===== config.mk =====
export PLATFORM = asap7
export DESIGN_NAME = bcd_counter_n
export DESIGN_NICKNAME = d
export VERILOG_FILES = /design/src/rtl/bcd_counter_n.sv
export SDC_FILE = /design/constraint.sdc
export NUM_CORES = 1
export LEC_CHECK = 0
export ABC_AREA = 1
export ABC_CLOCK_PERIOD_IN_PS = 220
export BUFFER_PORTS_ARGS = -buffer_cell BUFx2_ASAP7_75t_R
export CAP_MARGIN = 25
export CORE_ASPECT_RATIO = 0.75
export CORE_MARGIN = 2.5
export CORE_UTILIZATION = 45
export CORNER = BC
export DETAILED_ROUTE_END_ITERATION = 10
export PLACE_DENSITY_LB_ADDON = 0.1
export SYNTH_ARGS = -nofsm -noshare
export SYNTH_HDL_FRONTEND = slang
export SYNTH_SLANG_ARGS = --single-unit

===== constraint.sdc =====
# times in ps, capacitances in fF
create_clock -name clk_i -period 220 [get_ports clk_i]
set_clock_uncertainty 5 [all_clocks]
set_input_delay 22 -clock clk_i [delete_from_list [all_inputs] [get_ports clk_i]]
set_output_delay 22 -clock clk_i [all_outputs]
set_load 1 [all_outputs]

===== src/rtl/bcd_counter_n.sv =====
// Parametrised multi-digit BCD up/down counter with validated parallel load,
// registered wrap/load-error pulses and a combinational terminal count.
// Build option: define BCD_COUNTER_N_SAT_EN for saturating (non-wrapping) mode.

module bcd_counter_n_digit #(
    parameter logic [3:0] TOP = 4'd9
) (
    input  logic [3:0] cnt,
    input  logic       up,
    input  logic       step,
    input  logic [3:0] ld_val,
    output logic [3:0] nxt,
    output logic       at_top,
    output logic       at_zero,
    output logic       ld_ok
);
    assign at_top  = (cnt == TOP);
    assign at_zero = (cnt == 4'd0);
    assign ld_ok   = (ld_val <= TOP);

    always_comb begin
        nxt = cnt;
        if (step) begin
            if (up) nxt = at_top  ? 4'd0 : cnt + 4'd1;
            else    nxt = at_zero ? TOP  : cnt - 4'd1;
        end
    end
endmodule

module bcd_counter_n #(
    parameter int DIGITS  = 4,
    parameter int MSD_MAX = 9
) (
    input  logic                  clk_i,
    input  logic                  rst_ni,
    input  logic                  ena_i,
    input  logic                  updown_i,
    input  logic                  load_i,
    input  logic [4*DIGITS-1:0]   load_val_i,
    output logic [4*DIGITS-1:0]   cnt_o,
    output logic                  tc_o,
    output logic                  wrap_o,
    output logic                  load_err_o
);
    logic [DIGITS-1:0][3:0] cnt_q, cnt_nxt, ld_d;
    logic [DIGITS-1:0]      at_top, at_zero, ld_ok, lim, step;
    logic                   wrap_evt, ld_valid, err_q;

    assign ld_d = load_val_i;

    // Digit g steps when every lower digit sits at its direction limit.
    for (genvar g = 0; g < DIGITS; g++) begin : g_dig
        localparam logic [3:0] TOP = (g == DIGITS - 1) ? 4'(MSD_MAX) : 4'd9;

        if (g == 0) begin : g_lsd
            assign step[g] = 1'b1;
        end else begin : g_upper
            assign step[g] = &lim[g-1:0];
        end

        assign lim[g] = updown_i ? at_top[g] : at_zero[g];

        bcd_counter_n_digit #(.TOP(TOP)) u_digit (
            .cnt     (cnt_q[g]),
            .up      (updown_i),
            .step    (step[g]),
            .ld_val  (ld_d[g]),
            .nxt     (cnt_nxt[g]),
            .at_top  (at_top[g]),
            .at_zero (at_zero[g]),
            .ld_ok   (ld_ok[g])
        );
    end

    assign wrap_evt = &lim;
    assign ld_valid = &ld_ok;
    assign tc_o     = ena_i & ((updown_i & (&at_top)) | (!updown_i & (&at_zero)));
    assign cnt_o    = cnt_q;

`ifdef BCD_COUNTER_N_SAT_EN
    assign wrap_o = 1'b0;

    always_ff @(posedge clk_i) begin
        if (!rst_ni) begin
            cnt_q <= '0;
            err_q <= 1'b0;
        end else begin
            err_q <= 1'b0;
            if (load_i) begin
                if (ld_valid) cnt_q <= ld_d;
                else          err_q <= 1'b1;
            end else if (ena_i && !wrap_evt) begin
                cnt_q <= cnt_nxt;
            end
        end
    end
`else
    logic wrap_q;
    assign wrap_o = wrap_q;

    always_ff @(posedge clk_i) begin
        if (!rst_ni) begin
            cnt_q  <= '0;
            wrap_q <= 1'b0;
            err_q  <= 1'b0;
        end else begin
            wrap_q <= 1'b0;
            err_q  <= 1'b0;
            if (load_i) begin
                if (ld_valid) cnt_q <= ld_d;
                else          err_q <= 1'b1;
            end else if (ena_i) begin
                cnt_q  <= cnt_nxt;
                wrap_q <= wrap_evt;
            end
        end
    end
`endif

    assign load_err_o = err_q;
endmodule


==> impl_metrics.yaml, run 1 <==
placed_design:
  port_buffers: 39
  gp_congestion: 0.554
  hpwl_um: 514
power:
  p_leak_nw: 22.2
  ir_worst_vdd_mv: 2.70
  pwr_density_cell_nw_per_um2: 12100
floorplanning:
  core_sq_um: 58.8
  die_x_um: 14.2
  dieArea_sq_um: 168
  initial_core_util: 0.481
  die_h_um: 11.9
  pin_count: 40
  rows: 24
synthesis:
  syn_nets: 272
  synth_commonest_cells: "NAND2x1, OAI21x1, NOR2x1"
  synth_area_leaders: "DFFHQNx1, OAI21x1, NAND2x1"
  ys_ff_latch: 18
  synthDistinctLibCells: 31
  synth_area_per_cell_sq_um: 0.113
  synth.top_cell.area_share: 0.186
  synthFlopType: "DFFHQNx1"
  yosys.area.top_type: "DFFHQNx1"
  synth_warnings: 1
  synthesis.instances: 251
  netlist_area_sq_um: 28.3
  synth_most_common_cell: "NAND2x1"
  synth-seq-area-share: 0.186
  postSynth.asyncResetShare: 0
worst_setup_path:
  path_class: "flop to primary output"
  crit_end: "tc_o"
  critPathLaunchType: "flop"
  worst_r2r_path_depth: 10
  r2r_end: "cnt_o[13]"
  timing.rr.start: "cnt_o[12]"
  worstSetupEndpointType: "primary output"
  startpoint: "cnt_o[9]"
  crit_fanout: 6
  worstPathArrival_ps: 187
  r2r_slack_ps: 22
  crit_required_ps: 193
cts:
  ctsLongestPathBuffers: 2
  cts_tree: "built"
  cts_buffers: 3
  h-tree-depth: 1
  clkTransAtPathRegs_ps: 23
  root_buffer: "BUFx2"
  cts.sinks: 18
  insertion_delay_ps: 33
routing:
  avgRoutedWirePerCell_um: 1.78
  viasPerCell: 6.19
  drt-total-wl_um: 631
  route.antenna.remaining_nets: 0
  route.detailed.drc: 0
  vias: 2193
  first_iter_violations: 25
  firstDrtPassIters: 3
timing:
  final_max_slew_viol_count: 0
  timing.fmax_mhz: 4680
  fin_hold_ws_ps: 0.900
  setup-violations-final: 0
  period_minus_slack_ps: 214
  worstMarginPinSlew_ps: 105
  slew_headroom: 0.672
  fin_crit_sh: 0.972
  hold_viol: 0
worst_hold_path:
  min_path_type: "primary input to flop"
global_routing:
  grt_overflow: 0
  grt_pass1_vias: 2013
  grt_pass1_wl_um: 990
  track_usage: 0.0459
  grt_max_degree: 16
status:
  status: "completed"
cells_and_area:
  diodes: 0
  syn2layout_area_growth_pct: 20.1
  final_net_count: 329
  utilization: 0.578
  drive_above_1_share: 0.441
flow_run:
  cap_violations: 0
[critical path: stages (launching register included)]
cell and delay, ps:
DFFHQNx2 55, AND4x1 30, OAI21x1 12, OR4x1 30
NOR2x1 9, BUFx3 14
[power breakdown]
| group | switching, mW | total (mW) | internal [mW] |
|---|---|---|---|
| registers | 0.0144 | 0.151 | 0.136 |
| logic | 0.113 | 0.202 | 0.0894 |
| clock network | 0.0388 | 0.0575 | 0.0187 |
| total | 0.166 | 0.411 | 0.245 |
[cell type report]
type	count	area, sq um
multi-input cells	184	19.6
well taps	48	1.40
flip-flops and latches	18	5.44
inverters	34	1.94
fillers	355	24.8
repair buffers	67	5.35
clock buffers	3	0.219
[flip-flops by register name, indices dropped and copies added (netlist names)]
signal	flops
wrap_o	1
load_err_o	1
cnt_o	16
[metrics by stage]
step                setup slack (ps)  power [mW]  instances  cell area (sq um)  TNS, ps
floorplan                       36.1       0.311        251               28.3        0
detailed placement              24.0       0.336        326               31.2        0
finish                          6.25       0.411        354               34.0        0
global placement                22.4       0.336        326               31.2        0
global route                   -1.70       0.426        354               34.0    -1.70
CTS                             2.10       0.405        346               33.1        0
[kinds of logic (layout without fill, tap and decap cells)]
| logic type | after synthesis | after routing | synth area share |
|---|---|---|---|
| xor+xnor | 5 | 5 | 0.0284 |
| compound gates | 92 | 92 | 0.364 |
| simple gates | 87 | 87 | 0.300 |
| flops | 18 | 18 | 0.186 |
| buf+inv | 49 | 104 | 0.123 |
[routing by layer]
metal  wire length (um)  vias up  GRT usage  part of all wire
M1                    -      924          -                 -
M2                  254     1123      0.107              0.40
M3                  260      117     0.0761              0.41
M4                   80       29     0.0274              0.13
M5                   36        0     0.0150             0.057
M6                    0        0          0                 0
M7                    0        -          0                 0
[worst min path at each step]
stage,startpoint,endpoint,slack (ps),depth (start not counted)
final,rst_ni,cnt_o[11],0.9,3
after global routing,load_val_i[7],cnt_o[7],0.02,3
after CTS,load_val_i[7],cnt_o[7],0.3,3
after detailed placement,load_val_i[7],cnt_o[7],38,3
after global placement,load_val_i[6],cnt_o[6],37,3
after floorplan,load_val_i[7],cnt_o[7],22,2
[cells in the final DEF, fill, tap and decap left out, types with 4 or more instances in the layout]
master,netlist,routed
AND2x2,5,5
AO21x1,16,16
AOI21x1,23,23
BUFx2,6,42
BUFx3,3,27
DFFHQNx1,18,5
DFFHQNx2,0,13
INVx1,17,17
INVx2,10,9
INVx3,3,4
NAND2x1,36,35
NAND2x2,4,5
NOR2x1,30,30
NOR2x2,4,4
OA21x2,13,13
OAI21x1,31,31
XOR2x2,5,5
[what timing repair did]
item / 4_1_cts / 5_1_grt
setup buffers: 16 / 8
hold buffers: 1 / 0
pin swaps: 2 / 3
setup endpoints to repair: 1 / 1
gates resized for setup: 9 / 7
endpoints found under the hold margin: 1 / 0
cloned: 0 / 0
No activity file was read; power rests on OpenSTA's default activity.
==> inputs of run 2 (changes only) <==
- ABC_AREA: 1 -> unset
==> impl_metrics.yaml, run 2 <==
cts:
  root_buffer: "BUFx2"
  postCtsHoldBufs: 0
  cts_buffers: 3
  h-tree-depth: 1
  ctsLongestPathBuffers: 2
  cts.sinks: 18
  insertion_delay_ps: 35
  clkTransAtPathRegs_ps: 26
  cts_tree: "built"
power:
  ir_worst_vdd_mv: 4.55
  p_switching_uw: 132
  combPwrFrac: 0.420
  p_leak_nw: 20.5
  switching_share: 0.349
  pwr_density_cell_nw_per_um2: 12500
  p_clk_frac: 0.194
  p_int_uw: 247
  pwr-share-seq: 0.386
synthesis:
  postSynth.asyncResetShare: 0
  synth_commonest_cells: "AO21x1, OR3x1, DFFHQNx1, INVx1"
  synth-seq-area-share: 0.208
  synthesis.instances: 228
  synth_area_leaders: "DFFHQNx1, AO21x1, OA211x2"
  synthDistinctLibCells: 32
  synth.top_cell.area_share: 0.208
  netlist_area_sq_um: 25.2
  synth_most_common_cell: "AO21x1"
  yosys.area.top_type: "DFFHQNx1"
  synth_area_per_cell_sq_um: 0.111
  syn_nets: 249
  ys_ff_latch: 18
  synthFlopType: "DFFHQNx1"
  synth_warnings: 1
flow_run:
  cap_violations: 0
floorplanning:
  pin_count: 40
  die_x_um: 13.6
  core_sq_um: 53.3
  dieArea_sq_um: 157
  initial_core_util: 0.473
  rows: 23
  die_h_um: 11.5
placed_design:
  dp_slack_ps: 12.4
  port_buffers: 39
  hpwl_um: 521
  gp_congestion: 0.585
timing:
  worstMarginPinSlew_ps: 63.4
  setup-violations-final: 1
  worst_slack_ps: -16.1
  hold_viol: 0
  timing.fmax_mhz: 4240
  final_max_slew_viol_count: 0
  rsz0062_at_grt: "yes"
  fin_crit_sh: 1.07
  period_minus_slack_ps: 236
  slew_headroom: 0.802
routing:
  firstDrtPassIters: 3
  route.detailed.drc: 0
  m3_length_um: 284
  drt-total-wl_um: 657
  avgRoutedWirePerCell_um: 2.03
  route.antenna.remaining_nets: 0
  m4WireLength_um: 80
  vias: 2278
  viasPerCell: 7.05
  wl_m2_um: 264
  first_iter_violations: 70
status:
  violations: "setup timing"
  status: "finished, violations left"
global_routing:
  grt_pass1_vias: 2124
  track_usage: 0.0501
  grt_max_degree: 20
  grt_pass1_wl_um: 1040
  grt_overflow: 0
worst_setup_path:
  critPathLaunchType: "flop"
  crit_fanout: 4
  worstSetupEndpointType: "primary output"
  path_class: "flop to primary output"
  crit_required_ps: 193
  worstPathArrival_ps: 209
cells_and_area:
  largest_reg_flops: 16
  final_common_cell: "BUFx2"
  drive_above_1_share: 0.451
  utilization: 0.571
  final_cell_mix: "BUFx2, BUFx3, AO21x1"
  diodes: 0
  final_net_count: 299
  syn2layout_area_growth_pct: 20.6
worst_hold_path:
  min_path_type: "primary input to flop"
==> run 2: cell count changes after synthesis, sizes merged, moves of 5 or more <==
cell,before,now
AOI21,23,8
AND3,0,8
OR2,0,8
OR3,0,21
AO21,17,24
XOR2,5,0
NAND2,40,16
OAI21,31,6
NOR2,34,6
INV,34,25
OA211,1,16
==> run 2: worst paths after layout <==
kind            startpoint   endpoint  slack, ps  cells after the start
max               cnt_o[4]       tc_o        -16                      7
min          load_val_i[0]   cnt_o[0]          4                      3
max reg2reg       cnt_o[4]  cnt_o[15]         12                      7
min reg2reg      cnt_o[15]  cnt_o[15]         54                      2
==> run 2: critical path: stages (launching register included) <==
cell	delay (ps)
DFFHQNx2	54
INVx5	7
OR3x1	21
AO22x1	20
OR5x1	27
AOI211x1	14
AND2x2	18
BUFx3	12
==> run 2: final cells by class <==
class | count | area, sq um
Inverter | 25 | 1.27
Clock buffer | 4 | 0.335
Fill cell | 329 | 22.9
Timing Repair Buffer | 63 | 4.96
Sequential cell | 18 | 5.28
Multi-Input combinational cell | 167 | 17.2
Tap cell | 46 | 1.34
==> run 2: kinds of logic (layout without fill, tap and decap cells) <==
kind of cell | Yosys count | count (layout) | share of synthesized area
DFF | 18 | 18 | 0.208
and+or+nand+nor | 84 | 84 | 0.302
AOI/OAI and AO/OA | 80 | 80 | 0.362
buffers and inverters | 43 | 92 | 0.109
xor gates and xnor gates | 3 | 3 | 0.0191
==> run 2: what timing repair did <==
item / in CTS / in global routing
endpoints found under the setup margin: 1 / 1
resized for setup: 3 / 0
endpoints found under the hold margin: 0 / 0
pin swaps: 4 / 0
setup buffers: 8 / 0
==> run 2: metal layers <==
layer	share of wire	track usage	vias to the layer above
M5	0.040	0.0125	0
M4	0.12	0.0245	26
M1	-	-	919
M3	0.43	0.0876	139
M2	0.40	0.120	1194
M6	0	0	0
M7	0	0	-
==> run 2: metrics by stage <==
| step | instance area, sq um | power (mW) | setup TNS [ps] | hold WS [ps] | std cells |
|---|---|---|---|---|---|
| after floorplan | 25.2 | 0.270 | 0 | 31.7 | 228 |
| after global placement | 29.3 | 0.304 | 0 | 43.9 | 311 |
| after detailed placement | 29.3 | 0.304 | 0 | 44.5 | 311 |
| after CTS | 30.4 | 0.380 | -16.3 | 4.37 | 323 |
| after global routing | 30.4 | 0.392 | -23.6 | 3.14 | 323 |
| final | 30.4 | 0.379 | -16.1 | 4.33 | 323 |
==> run 2: power by group through the flow <==
stage | logic, mW | registers, mW | clock network (mW)
2_1_floorplan | 0.126 | 0.145 | 0
3_3_place_gp | 0.152 | 0.152 | 0
3_5_place_dp | 0.152 | 0.152 | 0
4_1_cts | 0.159 | 0.146 | 0.0744
5_1_grt | 0.167 | 0.147 | 0.0779
6_report | 0.159 | 0.146 | 0.0734
==> inputs of run 3 (changes only) <==
- ABC_CLOCK_PERIOD_IN_PS: 220 -> 290
- clock period: 220 -> 290 ps (I/O delays scaled with it)
==> impl_metrics.yaml, run 3 (synthesized netlist as in run 2, its figures left out) <==
placed_design:
  dpl_cell_area_sq_um: 28.1
  hpwl_um: 494
  place_inst: 297
  dp_slack_ps: 60.1
  gp_congestion: 0.584
  port_buffers: 39
worst_setup_path:
  crit_family: "simple AND/OR/NAND/NOR gates"
  cp_slowest_cell: "DFFHQNx1"
  worstPathCellList: "INVx2 > OR3x1 > AND2x2 > OR5x1 > AOI211x1 > AND2x2 > BUFx2"
  cpPeakStageDelay_ps: 61
  startpoint: "cnt_o[8]"
  path_buf_inv: 2
  path_class: "flop to primary output"
  worstPathArrival_ps: 231
  worstSetupEndpointType: "primary output"
  crit_fanout: 8
  crit_top_cell: "AND2x2"
  critPathLaunchType: "flop"
  crit_required_ps: 256
  timing.rr.start: "cnt_o[0]"
power:
  pwr_density_cell_nw_per_um2: 9720
  p_leak_nw: 18.2
  ir_worst_vdd_mv: 3.67
cts:
  h-tree-depth: 1
  cts_buffers: 3
  postCtsHoldBufs: 0
  clkTransAtPathRegs_ps: 27
  root_buffer: "BUFx2"
  insertion_delay_ps: 35
  ctsLongestPathBuffers: 2
  cts-resized-gates: 0
  cts.sinks: 18
  cts_setup_buffers: 0
  cts_tree: "built"
timing:
  slew_headroom: 0.776
  final_max_slew_viol_count: 0
  timing.fmax_mhz: 3770
  fin_crit_sh: 0.914
  worstMarginPinSlew_ps: 71.6
  fin_hold_ws_ps: 11.7
  period_minus_slack_ps: 265
  hold_viol: 0
  setup-violations-final: 0
  tns_ps: 0
  worst_slack_ps: 24.9
  rsz0062_at_grt: "no"
cells_and_area:
  diodes: 0
  final_common_cell: "BUFx2"
  final_cell_mix: "BUFx2, AO21x1, OR3x1"
  drive_above_1_share: 0.396
  syn2layout_area_growth_pct: 12.8
  stdcell_area_sq_um: 28.5
  largest_reg_flops: 16
  stdcell_count: 301
  final_net_count: 277
floorplanning:
  initial_core_util: 0.473
  rows: 23
  core_sq_um: 53.3
  die_x_um: 13.6
  die_h_um: 11.5
  pin_count: 40
  dieArea_sq_um: 157
status:
  status: "completed"
routing:
  vias: 2164
  m3_length_um: 267
  first_iter_violations: 134
  m4WireLength_um: 77
  avgRoutedWirePerCell_um: 2.15
  top_layer: "M5"
  firstDrtPassIters: 4
  wl_m2_um: 271
  route.antenna.remaining_nets: 0
  drt-total-wl_um: 647
  route.detailed.drc: 0
  viasPerCell: 7.19
global_routing:
  track_usage: 0.0488
  grt_max_degree: 21
  grt_pass1_wl_um: 1020
  grt_overflow: 0
  grt_pass1_vias: 1957
worst_hold_path:
  min_path_type: "primary input to flop"
  worst_hold_startpoint: "load_val_i[0]"
flow_run:
  cap_violations: 0
## run 3: changes by cell type in the layout (fill, tap and decap cells not counted), sizes merged
cell,before,now
BUF,67,45
## run 3: worst reg2reg max path, stage by stage, from the launching register on
cell and delay, ps:
DFFHQNx1 59, INVx4 14, OR3x1 28, AO21x1 23
OR5x1 41, AO221x1 27, AOI21x1 9
## run 3: path summary, 6_finish.rpt
path	endpoint	slack, ps	depth (start not counted)
worst max-delay path	tc_o	25	7
worst min-delay path	cnt_o[0]	12	3
worst max register to register	cnt_o[15]	76	6
worst min register to register	cnt_o[15]	55	2
## run 3: final cells by class
type / instances / area, sq um
clock buffers: 4 / 0.335
multi-input cells: 167 / 17.2
fillers: 307 / 24.9
flip-flops and latches: 18 / 5.25
repair buffers: 41 / 3.02
inverters: 25 / 1.27
well taps: 46 / 1.34
## run 3: metal layers
layer  global-route usage  vias to the layer above
M1                      -                      875
M2                  0.122                     1108
M3                 0.0804                      151
M4                 0.0235                       30
M5                 0.0130                        0
M6                      0                        0
M7                      0                        -
## run 3: through the flow
step / utilization / power [mW]
6_report: 0.534 / 0.277
5_1_grt: 0.534 / 0.287
4_1_cts: 0.534 / 0.278
3_5_place_dp: 0.527 / 0.224
3_3_place_gp: 0.527 / 0.224
2_1_floorplan: - / 0.205
## run 3: where the power goes
| part | internal (mW) | total [mW] | switching (mW) |
|---|---|---|---|
| logic | 0.0537 | 0.106 | 0.0525 |
| registers | 0.101 | 0.114 | 0.0124 |
| clock network | 0.0224 | 0.0564 | 0.0340 |
